$ cat src/rtl/elevator_call_dispatcher_if.sv
// elevator_call_dispatcher_if: call/tick inputs and car status outputs of the dispatcher
interface elevator_call_dispatcher_if;
  logic [7:0] call_btn;
  logic       tick;
  logic [2:0] cur_floor;
  logic [7:0] floor_onehot;
  logic [7:0] pending;
  logic       dir_up;
  logic       dir_down;
  logic       door_open;
  logic       arrive;
  logic       busy;
  modport master (
    output call_btn, tick,
    input  cur_floor, floor_onehot, pending, dir_up, dir_down, door_open, arrive, busy
  );
  modport slave (
    input  call_btn, tick,
    output cur_floor, floor_onehot, pending, dir_up, dir_down, door_open, arrive, busy
  );
endinterface

$ cat src/rtl/elevator_call_dispatcher.sv
// elevator_call_dispatcher: single-car 8-floor dispatcher with request latching and door timing
module elevator_call_dispatcher #(
  parameter logic [2:0] START_FLOOR = 3'd0,
  parameter logic [3:0] DOOR_TICKS  = 4'd4
) (
  input logic clk,
  input logic rst,
  elevator_call_dispatcher_if.slave bus
);
  typedef enum logic [1:0] {IDLE, MOVE_UP, MOVE_DOWN, DOOR_OPEN} state_t;
  state_t     state;
  logic [2:0] floor;
  logic [7:0] pend;
  logic [3:0] cnt;
  logic       pref;
  logic       arr;
  logic [7:0] here, above, below, req, pend_set;
  logic       stopped;
  always_comb begin
    here     = 8'd1 << floor;
    above    = ~((here << 1) - 8'd1);
    below    = here - 8'd1;
    req      = pend | bus.call_btn;
    stopped  = (state == IDLE) || (state == DOOR_OPEN);
    // a call for the floor the car is standing at is answered directly, never queued
    pend_set = pend | (bus.call_btn & ~(stopped ? here : 8'h00));
  end
  always_ff @(posedge clk) begin
    if (rst) begin
      state <= IDLE;
      floor <= START_FLOOR;
      pend  <= 8'h00;
      cnt   <= 4'd0;
      pref  <= 1'b1;
      arr   <= 1'b0;
    end else begin
      arr  <= 1'b0;
      pend <= pend_set;
      case (state)
        IDLE: begin
          if (|(req & here)) begin
            state <= DOOR_OPEN;
            cnt   <= DOOR_TICKS;
            arr   <= 1'b1;
            pend  <= pend_set & ~here;
          end else if (|(req & above) && (!(|(req & below)) || pref)) begin
            state <= MOVE_UP;
            pref  <= 1'b1;
          end else if (|(req & below)) begin
            state <= MOVE_DOWN;
            pref  <= 1'b0;
          end
        end
        MOVE_UP, MOVE_DOWN: begin
          if (|(pend & here)) begin
            state <= DOOR_OPEN;
            cnt   <= DOOR_TICKS;
            arr   <= 1'b1;
            pend  <= pend_set & ~here;
          end else if (!(|(pend & (state == MOVE_UP ? above : below)))) begin
            state <= IDLE;
          end else if (bus.tick) begin
            floor <= state == MOVE_UP ? (floor == 3'd7 ? floor : floor + 3'd1)
                                      : (floor == 3'd0 ? floor : floor - 3'd1);
          end
        end
        default: begin
          if (|(bus.call_btn & here)) begin
            cnt <= DOOR_TICKS;
          end else if (bus.tick) begin
            cnt <= cnt - 4'd1;
            if (cnt == 4'd1) state <= IDLE;
          end
        end
      endcase
    end
  end
  assign bus.cur_floor    = floor;
  assign bus.floor_onehot = 8'd1 << floor;
  assign bus.pending      = pend;
  assign bus.dir_up       = state == MOVE_UP;
  assign bus.dir_down     = state == MOVE_DOWN;
  assign bus.door_open    = state == DOOR_OPEN;
  assign bus.arrive       = arr;
  assign bus.busy         = (state != IDLE) || (pend != 8'h00);
endmodule

$ cat src/flat_wrapper.sv
// flat-port wrapper written by rule: the top's interface ports become plain ports
module elevator_call_dispatcher_flat 
#(
  parameter logic [2:0] START_FLOOR = 3'd0,
  parameter logic [3:0] DOOR_TICKS  = 4'd4
)
  (clk, rst, bus_call_btn, bus_tick, bus_cur_floor, bus_floor_onehot, bus_pending, bus_dir_up, bus_dir_down, bus_door_open, bus_arrive, bus_busy);
  elevator_call_dispatcher_if bus_i ();
  input logic clk;
  input logic rst;
  input wire logic [$bits(bus_i.call_btn)-1:0] bus_call_btn;
  input wire logic [$bits(bus_i.tick)-1:0] bus_tick;
  output wire logic [$bits(bus_i.cur_floor)-1:0] bus_cur_floor;
  output wire logic [$bits(bus_i.floor_onehot)-1:0] bus_floor_onehot;
  output wire logic [$bits(bus_i.pending)-1:0] bus_pending;
  output wire logic [$bits(bus_i.dir_up)-1:0] bus_dir_up;
  output wire logic [$bits(bus_i.dir_down)-1:0] bus_dir_down;
  output wire logic [$bits(bus_i.door_open)-1:0] bus_door_open;
  output wire logic [$bits(bus_i.arrive)-1:0] bus_arrive;
  output wire logic [$bits(bus_i.busy)-1:0] bus_busy;
  assign bus_i.call_btn = bus_call_btn;
  assign bus_i.tick = bus_tick;
  assign bus_cur_floor = bus_i.cur_floor;
  assign bus_floor_onehot = bus_i.floor_onehot;
  assign bus_pending = bus_i.pending;
  assign bus_dir_up = bus_i.dir_up;
  assign bus_dir_down = bus_i.dir_down;
  assign bus_door_open = bus_i.door_open;
  assign bus_arrive = bus_i.arrive;
  assign bus_busy = bus_i.busy;
  elevator_call_dispatcher #(.START_FLOOR(START_FLOOR), .DOOR_TICKS(DOOR_TICKS)) u_core (.clk(clk), .rst(rst), .bus(bus_i));
endmodule
$ cat config.mk
export PLATFORM = asap7
export DESIGN_NAME = elevator_call_dispatcher_flat
export DESIGN_NICKNAME = d
export VERILOG_FILES = /design/src/rtl/elevator_call_dispatcher_if.sv /design/src/rtl/elevator_call_dispatcher.sv /design/src/flat_wrapper.sv
export SDC_FILE = /design/constraint.sdc
export NUM_CORES = 1
export LEC_CHECK = 0
export BUFFER_PORTS_ARGS = -buffer_cell BUFx2_ASAP7_75t_R
export CAP_MARGIN = 20
export CELL_PAD_IN_SITES_DETAIL_PLACEMENT = 1
export CELL_PAD_IN_SITES_GLOBAL_PLACEMENT = 2
export CORE_MARGIN = 2
export CORE_UTILIZATION = 36
export CORNER = BC
export DETAILED_ROUTE_END_ITERATION = 12
export GPL_ROUTABILITY_DRIVEN = 0
export PLACE_DENSITY = 0.77
export SYNTH_ARGS = -nofsm -noshare
export SYNTH_HDL_FRONTEND = slang
export SYNTH_SLANG_ARGS = --single-unit
$ cat constraint.sdc
# times in ps, capacitances in fF
create_clock -name clk -period 275 [get_ports clk]
set_clock_uncertainty 20 [all_clocks]
set_input_delay 41.25 -clock clk [delete_from_list [all_inputs] [get_ports clk]]
set_output_delay 41.25 -clock clk [all_outputs]
set_load 2 [all_outputs]
==> results of run 1 <==
[logic make-up (layout without fill, tap and decap cells)]
kind of cell	count (synthesis)	count (layout)	share of synthesized area (%)
buffers and inverters	47	80	12.1
and+or+nand+nor	84	84	29.4
xor gates and xnor gates	4	4	2.25
AOI/OAI and AO/OA	87	87	36.9
DFF	19	19	19.4
[where the power goes]
part           total (mW)  switching (mW)  internal (mW)
Combinational       0.564           0.311          0.253
Clock              0.0558          0.0363         0.0195
Sequential          0.167          0.0233          0.144
[layout make-up]
class	count	share of cell area (%)
multi-input combinational	175	60.4
sequential	19	17.1
timing repair buffer	45	10.9
tap	64	5.76
inverter	31	4.95
clock buffer	4	0.900
[stage by stage]
| step | setup slack, ps | area, µm² | total power, mW | util [%] |
|---|---|---|---|---|
| final | 7.06 | 32.4 | 0.787 | 42.6 |
| after global routing | 0.291 | 32.4 | 0.814 | 42.6 |
| after CTS | 8.76 | 32.4 | 0.788 | 42.6 |
| after detailed placement | 5.81 | 32.0 | 0.734 | 42.1 |
| after global placement | 6.30 | 32.0 | 0.735 | 42.1 |
| after floorplan | 11.6 | 28.6 | 0.661 | - |
[worst paths after layout]
path / start / endpoint / slack (ps) / cells past startpoint
worst max register to register: u_core.bus.cur_floor[2] / u_core.cnt[3] / 7 / 7
worst min-delay path: rst / u_core.cnt[0] / 9 / 3
worst min register to register: u_core.cnt[3] / u_core.cnt[3] / 25 / 1
worst max-delay path: u_core.bus.cur_floor[2] / u_core.cnt[3] / 7 / 7
[cell usage in the layout (no fill, tap or decap), types with 2 or more instances in the layout]
cell type | netlist | final
OR5x1 | 3 | 3
BUFx2 | 5 | 39
INVx1 | 24 | 24
AO21x1 | 18 | 18
AND2x4 | 3 | 3
AO221x1 | 3 | 3
OR2x2 | 10 | 10
AOI21x1 | 9 | 9
AND2x2 | 9 | 9
AO22x1 | 3 | 3
XNOR2x2 | 4 | 4
OR4x1 | 3 | 3
AND4x1 | 9 | 9
NAND2x1 | 18 | 18
INVx2 | 3 | 3
AO22x2 | 2 | 2
AO32x1 | 2 | 2
NAND3x1 | 2 | 2
AOI22x1 | 2 | 2
NOR2x1 | 5 | 5
BUFx3 | 5 | 8
DFFHQNx1 | 19 | 19
OR3x2 | 3 | 3
OA21x2 | 21 | 21
OR3x1 | 6 | 6
INVx3 | 2 | 2
OAI21x1 | 2 | 2
AOI221x1 | 3 | 3
OA211x2 | 11 | 11
AND3x1 | 8 | 8
AO211x2 | 3 | 3
BUFx6f | 2 | 2
[state kept, by name, summed over array words and instances, names as in the netlist]
register,cells
u_core.bus.pending,8
u_core.cnt,4
u_core.bus.cur_floor,3
u_core.state,2
u_core.bus.arrive,1
u_core.pref,1
[layer usage]
layer / GRT usage [%] / vias up / part of all wire [%]
M7: 0 / - / 0
M6: 0 / 0 / 0
M5: 1.27 / 0 / 2.7
M4: 1.87 / 24 / 7.1
M3: 12.9 / 111 / 50
M2: 13.3 / 1367 / 40
M1: - / 933 / -
[timing repair]
item / 4_1_cts / 5_1_grt
setup buffers: 0 / 0
hold buffers: 1 / 0
endpoints found under the hold margin: 2 / 0
[tightest hold or removal path: stages]
cell,delay (ps)
BUFx2,10
BUFx2,19
AOI21x1,7
==> results.py, run 1 <==
metrics = {
    "synth": {
        "synthArstFlopShare_pct": 0,
        "synth_cells": 241,
        "synth_cell_types": 49,
        "synth_top_area_share_pct": 19.4,
        "ys_top_cells_by_area": "DFFHQNx1 (19%), OA21x2 (7.5%), AO21x1 (5.5%)",
        "syn-num-nets": 252,
        "synth-seq-cells": 19,
        "ys.flop_type": "DFFHQNx1",
        "yosys-top-cells-count": "INVx1 (24), OA21x2 (21), DFFHQNx1 (19)",
        "yosys_warnings": 1,
        "yosysMostFrequentCell": "INVx1",
        "seq_area_frac_synth_pct": 19.4,
        "syn_avg_cell_area_um2": 0.119,
        "synth_top_area_cell": "DFFHQNx1",
        "netlist_area_um2": 28.6,
    },
    "die": {
        "die_y_um": 12.9,
        "start_util_pct": 37.6,
        "core_area_um2": 76.0,
        "die_w_um": 12.9,
        "boundaryPins": 35,
        "dieArea_um2": 167,
        "rows": 32,
    },
    "cells_and_area": {
        "regArea_um2": 5.54,
        "final_layout_size_suffix_gt1_share_pct": 47.8,
        "syn2layout_area_growth_pct": 13.5,
        "multi_input_area_um2": 19.6,
        "fin_nets": 286,
        "layoutNonFillerInstCount": 338,
        "n_antenna_cell": 0,
        "n_fill_cell": 553,
    },
    "critical_path": {
        "cpPeakStageDelay_ps": 59,
        "start_kind": "register",
        "crit_slowest_cell": "DFFHQNx1",
        "worst_path_most_repeated_cell": "OA211x2",
        "critical-path-top-delay-family": "compound AO/OA/AOI/OAI gates",
        "arrival_ps": 275,
        "end_kind": "register",
        "critPathMaxFanout": 11,
        "cp_num_buf_inv": 1,
        "crit_type": "reg -> reg",
        "crit_chain": "BUFx3, OA211x2, AOI22x1, AND3x1, AOI21x1, OA211x2, AOI211x1",
        "worstPathRequired_ps": 282,
    },
    "clock_tree": {
        "root_buffer": "BUFx2",
        "cts_tree": "built",
        "insertion_delay_ps": 36,
        "cts_resized": 0,
        "cts_buffers": 3,
        "clkTransAtPathRegs_ps": 28,
        "clock_sinks": 19,
        "cts_buffer_depth": 2,
        "cts_max_level": 1,
    },
    "sta": {
        "slew_headroom_pct": 78.4,
        "hold_slack_ps": 9.03,
        "period_minus_slack_ps": 268,
        "grt_setup_unrepaired": "no",
        "tns_ps": 0,
        "finalHoldViolations": 0,
        "worstMarginPinSlew_ps": 69.2,
        "setup_viol": 0,
        "fmax_ghz": 3.73,
        "fin_crit_sh_pct": 97.4,
        "maxSlewViolCount": 0,
    },
    "job": {
        "cap_viol_max_count": 0,
    },
    "drt": {
        "num_vias": 2435,
        "drt_iter0_drc": 45,
        "route.m4.wl_um": 60,
        "viasPerCell": 7.20,
        "route.detailed.drc": 0,
        "finalWirelength_um": 847,
        "wl_m3_um": 423,
        "drt_pass1_iterations": 3,
        "postRouteAntennaNets": 0,
        "wl_m2_um": 340,
        "avgRoutedWirePerCell_um": 2.51,
    },
    "global_routing": {
        "grt_start_max_net_pins": 24,
        "track_usage_pct": 6.10,
        "grt_pass1_vias": 2321,
        "gr-total-overflow": 0,
        "grt_pass1_wl_um": 1270,
    },
    "placement": {
        "dpl.hpwl_um": 672,
        "place_inst": 333,
        "portBuffers": 34,
    },
    "power": {
        "ir_drop_v": 0.00378,
        "leakage_nw": 21.1,
        "p_per_area_nw_per_um2": 24300,
    },
    "outcome": {
        "status": "complete, no violations",
    },
    "hold_path": {
        "hold_path.class": "in -> reg",
    },
}
Note: power is estimated with default switching activity, not from simulation.
==> inputs of run 2 (changes only) <==
--- a/config.mk
+++ b/config.mk
@@ -5,16 +5,17 @@
 export SDC_FILE = /design/constraint.sdc
 export NUM_CORES = 1
 export LEC_CHECK = 0
+export ABC_AREA = 1
 export BUFFER_PORTS_ARGS = -buffer_cell BUFx2_ASAP7_75t_R
 export CAP_MARGIN = 20
 export CELL_PAD_IN_SITES_DETAIL_PLACEMENT = 1
 export CELL_PAD_IN_SITES_GLOBAL_PLACEMENT = 2
 export CORE_MARGIN = 2
-export CORE_UTILIZATION = 36
+export CORE_UTILIZATION = 37
 export CORNER = BC
 export DETAILED_ROUTE_END_ITERATION = 12
 export GPL_ROUTABILITY_DRIVEN = 0
-export PLACE_DENSITY = 0.77
+export PLACE_DENSITY = 0.79
 export SYNTH_ARGS = -nofsm -noshare
 export SYNTH_HDL_FRONTEND = slang
 export SYNTH_SLANG_ARGS = --single-unit
==> run 2 against run 1 <==
  * Count of clock-buffer cells in the layout did not move
  * Hold slack got worse by 2.4 ps
  * Design area rose by 35%
  * Critical path depth rose by 5
  * Flip-flop and latch count did not move
  * Wire length rose by 20%
  * Critical endpoint is now u_core.state[1]
  * Sequential power rose by 12%
  * Core utilization rose by 2.6 points
  * Highest routed layer unchanged
==> results.py, run 2 <==
metrics = {
    "drt": {
        "route.detailed.drc": 0,
        "finalWirelength_um": 1020,
        "drt_pass1_iterations": 4,
        "drt_iter0_drc": 41,
        "route.m4.wl_um": 72,
        "viasPerCell": 6.20,
        "num_vias": 2916,
        "postRouteAntennaNets": 0,
        "wl_m3_um": 499,
        "wl_m2_um": 432,
        "avgRoutedWirePerCell_um": 2.17,
    },
    "placement": {
        "place_area_um2": 42.6,
        "dpl.hpwl_um": 858,
        "portBuffers": 34,
    },
    "die": {
        "die_w_um": 14.0,
        "boundaryPins": 35,
        "rows": 36,
        "core_area_um2": 96.6,
        "die_y_um": 14.0,
        "dieArea_um2": 197,
        "start_util_pct": 38.5,
    },
    "synth": {
        "ys_top_cells_by_area": "NOR2x1 (16%), DFFHQNx1 (15%), NAND2x1 (13%)",
        "synth_top_area_share_pct": 16.5,
        "synthArstFlopShare_pct": 0,
        "synth-seq-cells": 19,
        "syn_avg_cell_area_um2": 0.109,
        "netlist_area_um2": 37.2,
        "ys.flop_type": "DFFHQNx1",
        "synth_cell_types": 28,
        "seq_area_frac_synth_pct": 14.9,
        "syn-num-nets": 351,
        "yosys-top-cells-count": "NOR2x1 (70), NAND2x1 (56), INVx1 (45)",
        "yosysMostFrequentCell": "NOR2x1",
        "synth_top_area_cell": "NOR2x1",
        "synth_cells": 340,
        "yosys_warnings": 1,
    },
    "clock_tree": {
        "clock_sinks": 19,
        "cts_buffer_depth": 2,
        "insertion_delay_ps": 37,
        "cts.hold.buffers_added": 0,
        "cts_max_level": 1,
        "cts_buffers": 3,
        "clkTransAtPathRegs_ps": 27,
        "root_buffer": "BUFx2",
        "cts_tree": "built",
    },
    "power": {
        "cellInternalPower_mw": 0.479,
        "seqPwrFrac_pct": 18.0,
        "clkPwrFrac_pct": 5.6,
        "p_switching_mw": 0.560,
        "ir_drop_v": 0.00581,
        "switching_share_pct": 53.9,
        "p_per_area_nw_per_um2": 23800,
        "combPwrFrac_pct": 76.4,
        "leakage_nw": 28.7,
    },
    "cells_and_area": {
        "fin_area_um2": 43.7,
        "final_layout_size_suffix_gt1_share_pct": 30.2,
        "final_common_cell": "NOR2x1",
        "n_antenna_cell": 0,
        "largest_register_ffs": 8,
        "syn2layout_area_growth_pct": 17.5,
        "layout_common_cells": "NOR2x1 (70), NAND2x1 (56), INVx1 (45), BUFx2 (38), BUFx3 (24)",
        "fin_nets": 410,
    },
    "sta": {
        "fmax_ghz": 3.76,
        "tns_ps": 0,
        "finalHoldViolations": 0,
        "slew_headroom_pct": 76.4,
        "worstMarginPinSlew_ps": 75.6,
        "period_minus_slack_ps": 266,
        "setup_viol": 0,
        "maxSlewViolCount": 0,
        "fin_crit_sh_pct": 96.6,
        "grt_setup_unrepaired": "no",
    },
    "critical_path": {
        "crit_type": "reg -> reg",
        "start_kind": "register",
        "end_kind": "register",
        "critPathMaxFanout": 13,
        "arrival_ps": 275,
        "worstPathRequired_ps": 285,
    },
    "hold_path": {
        "hold_path.class": "in -> reg",
    },
    "global_routing": {
        "track_usage_pct": 6.28,
        "grt_pass1_vias": 2900,
        "grt_pass1_wl_um": 1550,
        "gr-total-overflow": 0,
        "grt_start_max_net_pins": 17,
    },
    "job": {
        "cap_viol_max_count": 0,
    },
    "outcome": {
        "status": "complete, no violations",
    },
}
run 2: critical path: stages (launching register included):
cell and delay [ps]:
DFFHQNx2 52, BUFx6f 21, NAND2x2 17, BUFx6f 19, NOR2x2 10, NAND2x1 10, NAND2x1 10, NOR2x1 15
AOI21x1 15, NOR2x2 26, NAND2x1 19, NOR2x1 12, NOR2x1 8
run 2: routing by layer:
metal / GRT usage [%] / vias up / part of all wire (%)
M7: 0 / - / 0
M6: 0 / 0 / 0
M5: 0.927 / 0 / 1.6
M4: 1.83 / 18 / 7.1
M3: 13.0 / 105 / 49
M2: 14.4 / 1604 / 42
M1: - / 1189 / -
run 2: logic make-up (layout without fill, tap and decap cells):
| family | Yosys count | after routing | share of synthesized area [%] |
|---|---|---|---|
| simple gates | 182 | 182 | 51.1 |
| xor+xnor | 7 | 7 | 3.02 |
| compound gates | 70 | 70 | 21.0 |
| buf+inv | 62 | 120 | 9.91 |
| flops | 19 | 19 | 14.9 |
run 2: path summary, 6_finish.rpt:
check | startpoint | endpoint | slack [ps] | depth (start not counted)
hold reg to reg | u_core.cnt[2] | u_core.cnt[2] | 31 | 3
setup reg to reg | u_core.bus.cur_floor[1] | u_core.state[1] | 9 | 12
setup / recovery | u_core.bus.cur_floor[1] | u_core.state[1] | 9 | 12
hold / removal | rst | u_core.cnt[3] | 7 | 2
run 2: final cells by class:
class	count	area, µm²
clock buffers	4	0.292
repair buffers	63	5.31
multi-input cells	259	28.0
flip-flops and latches	19	5.55
fillers	692	52.9
inverters	53	2.48
well taps	72	2.10
run 2: power by group through the flow:
stage / clock [mW] / combinational (mW) / sequential, mW
floorplan: 0 / 0.665 / 0.186
global placement: 0 / 0.783 / 0.191
detailed placement: 0 / 0.785 / 0.192
CTS: 0.0590 / 0.788 / 0.188
global route: 0.0620 / 0.832 / 0.189
finish: 0.0582 / 0.794 / 0.187
run 2: per-stage QoR:
| stage | hold slack (ps) | worst slack, ps | std cells | power [mW] | util [%] |
|---|---|---|---|---|---|
| 2_1_floorplan | 28.1 | 17.1 | 340 | 0.851 | - |
| 3_3_place_gp | 30.1 | 2.42 | 458 | 0.974 | 44.1 |
| 3_5_place_dp | 30.9 | 1.54 | 458 | 0.977 | 44.1 |
| 4_1_cts | 6.31 | 0.122 | 462 | 1.03 | 44.5 |
| 5_1_grt | 6.29 | 0.851 | 470 | 1.08 | 45.3 |
| 6_report | 6.64 | 9.31 | 470 | 1.04 | 45.3 |
run 2: repair_timing:
action,in CTS,in global routing
resized for setup,1,1
setup buffers,0,8
endpoints found under the setup margin,3,8
pin swaps,0,1
==> inputs of run 3 (changes only) <==
--- a/config.mk
+++ b/config.mk
@@ -16,6 +16,7 @@
 export DETAILED_ROUTE_END_ITERATION = 12
 export GPL_ROUTABILITY_DRIVEN = 0
 export PLACE_DENSITY = 0.79
+export REMOVE_ABC_BUFFERS = 1
 export SYNTH_ARGS = -nofsm -noshare
 export SYNTH_HDL_FRONTEND = slang
 export SYNTH_SLANG_ARGS = --single-unit
==> run 3 against run 2 <==
  * Worst setup slack got worse by 2.8 ps
  * Sequential share of layout area fell by 0.063 points
  * Maximum frequency fell by 1.1%
  * Clock power rose by 41%
  * Wire length rose by 0.88%
  * Critical path depth did not move
  * Power rose by 7.8%
  * Flip-flop and latch count did not move
  * Core utilization rose by 0.11 points
  * Largest power group unchanged
==> results.py, run 3 (synthesis results as in run 2) <==
metrics = {
    "drt": {
        "finalWirelength_um": 1030,
        "drt_pass1_iterations": 3,
        "avgRoutedWirePerCell_um": 2.19,
        "drt_iter0_drc": 42,
        "num_vias": 2980,
        "wl_m3_um": 508,
        "viasPerCell": 6.35,
        "maxUsedRoutingLayer": "M5",
        "route.m4.wl_um": 53,
        "route.detailed.drc": 0,
        "wl_m2_um": 438,
        "postRouteAntennaNets": 0,
    },
    "sta": {
        "grt_setup_unrepaired": "no",
        "fmax_ghz": 3.72,
        "finalHoldViolations": 0,
        "worstMarginPinSlew_ps": 76.4,
        "maxSlewViolCount": 0,
        "fin_crit_sh_pct": 97.6,
        "setup_viol": 0,
        "tns_ps": 0,
        "slew_headroom_pct": 76.1,
        "hold_slack_ps": 4.77,
        "period_minus_slack_ps": 269,
        "worst_slack_ps": 6.47,
    },
    "critical_path": {
        "crit_chain": "BUFx6f, NAND2x2, BUFx6f, NOR2x2, NAND2x1, NAND2x1, NOR2x1, AOI21x1, NOR2x2, BUFx3, AO21x1, AND2x2",
        "r2r_cells": 12,
        "r2r_end": "u_core.bus.pending[3]",
        "worstPathRequired_ps": 285,
        "crit_type": "reg -> reg",
        "cpPeakStageDelay_ps": 42,
        "reg2reg_from": "u_core.bus.cur_floor[2]",
        "start_kind": "register",
        "crit_slowest_cell": "DFFHQNx1",
        "end_kind": "register",
        "critPathMaxFanout": 18,
        "arrival_ps": 278,
        "rrSetupSlack_ps": 6,
    },
    "clock_tree": {
        "root_buffer": "BUFx2",
        "clock_sinks": 19,
        "cts.hold.buffers_added": 0,
        "cts_max_level": 1,
        "cts_tree": "built",
        "insertion_delay_ps": 37,
        "cts_buffer_depth": 2,
        "clkTransAtPathRegs_ps": 31,
        "cts_buffers": 3,
    },
    "cells_and_area": {
        "largest_register_ffs": 8,
        "fin_area_um2": 43.8,
        "fin_nets": 409,
        "final_layout_size_suffix_gt1_share_pct": 29.7,
        "n_antenna_cell": 0,
        "n_fill_cell": 730,
        "layout_common_cells": "NOR2x1 (70), NAND2x1 (56), INVx1 (45), BUFx2 (37), BUFx3 (22)",
        "syn2layout_area_growth_pct": 17.8,
        "final_common_cell": "NOR2x1",
    },
    "global_routing": {
        "grt_pass1_vias": 2855,
        "gr-total-overflow": 0,
        "grt_pass1_wl_um": 1560,
        "track_usage_pct": 6.30,
        "grt_start_max_net_pins": 19,
    },
    "die": {
        "die_w_um": 14.0,
        "die_y_um": 14.0,
        "rows": 36,
        "boundaryPins": 35,
        "start_util_pct": 38.5,
        "dieArea_um2": 197,
        "core_area_um2": 96.6,
    },
    "placement": {
        "dpl.hpwl_um": 832,
        "portBuffers": 34,
        "place_area_um2": 42.2,
        "preCtsSetupSlack_ps": 6.06,
    },
    "outcome": {
        "status": "complete, no violations",
    },
    "hold_path": {
        "hold_start": "rst",
        "hold_path.class": "in -> reg",
        "min_to": "u_core.cnt[3]",
        "hold_depth": 2,
    },
    "power": {
        "leakage_nw": 28.4,
        "p_per_area_nw_per_um2": 25600,
        "totalPowerFinal_mw": 1.12,
        "ir_drop_v": 0.00514,
    },
    "job": {
        "cap_viol_max_count": 0,
    },
}
[run 3: changes by cell type in the layout (fill, tap and decap cells not counted)]
cell	previous run	this run
BUFx3	24	22
BUFx12	0	1
BUFx2	38	37
BUFx6f	5	6
DFFHQNx1	18	19
DFFHQNx2	1	0
INVx2	5	6
INVx3	3	2
[run 3: layer usage]
metal	global-route usage, %	vias up
M7	0	-
M6	0	0
M5	1.32	0
M4	1.09	28
M3	13.1	130
M2	14.7	1635
M1	-	1187
[run 3: area by class of cell]
cell class	instances	area, µm²	share of cell area [%]
flip-flops and latches	19	5.54	12.6
inverters	53	2.46	5.62
multi-input cells	259	28.0	63.9
repair buffers	62	5.28	12.0
clock buffers	4	0.452	1.03
well taps	72	2.10	4.79
[run 3: worst max path at each step]
stage                                  from  depth (start not counted)                     to
floorplan           u_core.bus.cur_floor[2]                         10  u_core.bus.pending[4]
global placement    u_core.bus.cur_floor[0]                         12        u_core.state[1]
detailed placement  u_core.bus.cur_floor[0]                         12        u_core.state[1]
CTS                 u_core.bus.cur_floor[2]                         12          u_core.cnt[1]
global route        u_core.bus.cur_floor[2]                         12          u_core.cnt[2]
finish              u_core.bus.cur_floor[2]                         12  u_core.bus.pending[3]
[run 3: worst max-delay path, delay by kind of cell (launching register included)]
family	cells	cell delay (ps)
DFF	1	42
buffers and inverters	3	61
AOI/OAI and AO/OA	2	25
and+or+nand+nor	7	104
[run 3: through the flow]
step / utilization [%] / std cells
after floorplan: - / 331
after global placement: 43.7 / 453
after detailed placement: 43.7 / 453
after CTS: 44.2 / 457
after global routing: 45.4 / 469
final: 45.4 / 469
[run 3: power breakdown]
group	internal (mW)	switching [mW]
sequential	0.154	0.0318
combinational	0.346	0.506
clock	0.0397	0.0420
total	0.540	0.580
[run 3: timing repair]
item / 4_1_cts / 5_1_grt
gates resized for setup: 0 / 0
setup buffers: 0 / 12
endpoints found under the setup margin: 0 / 7
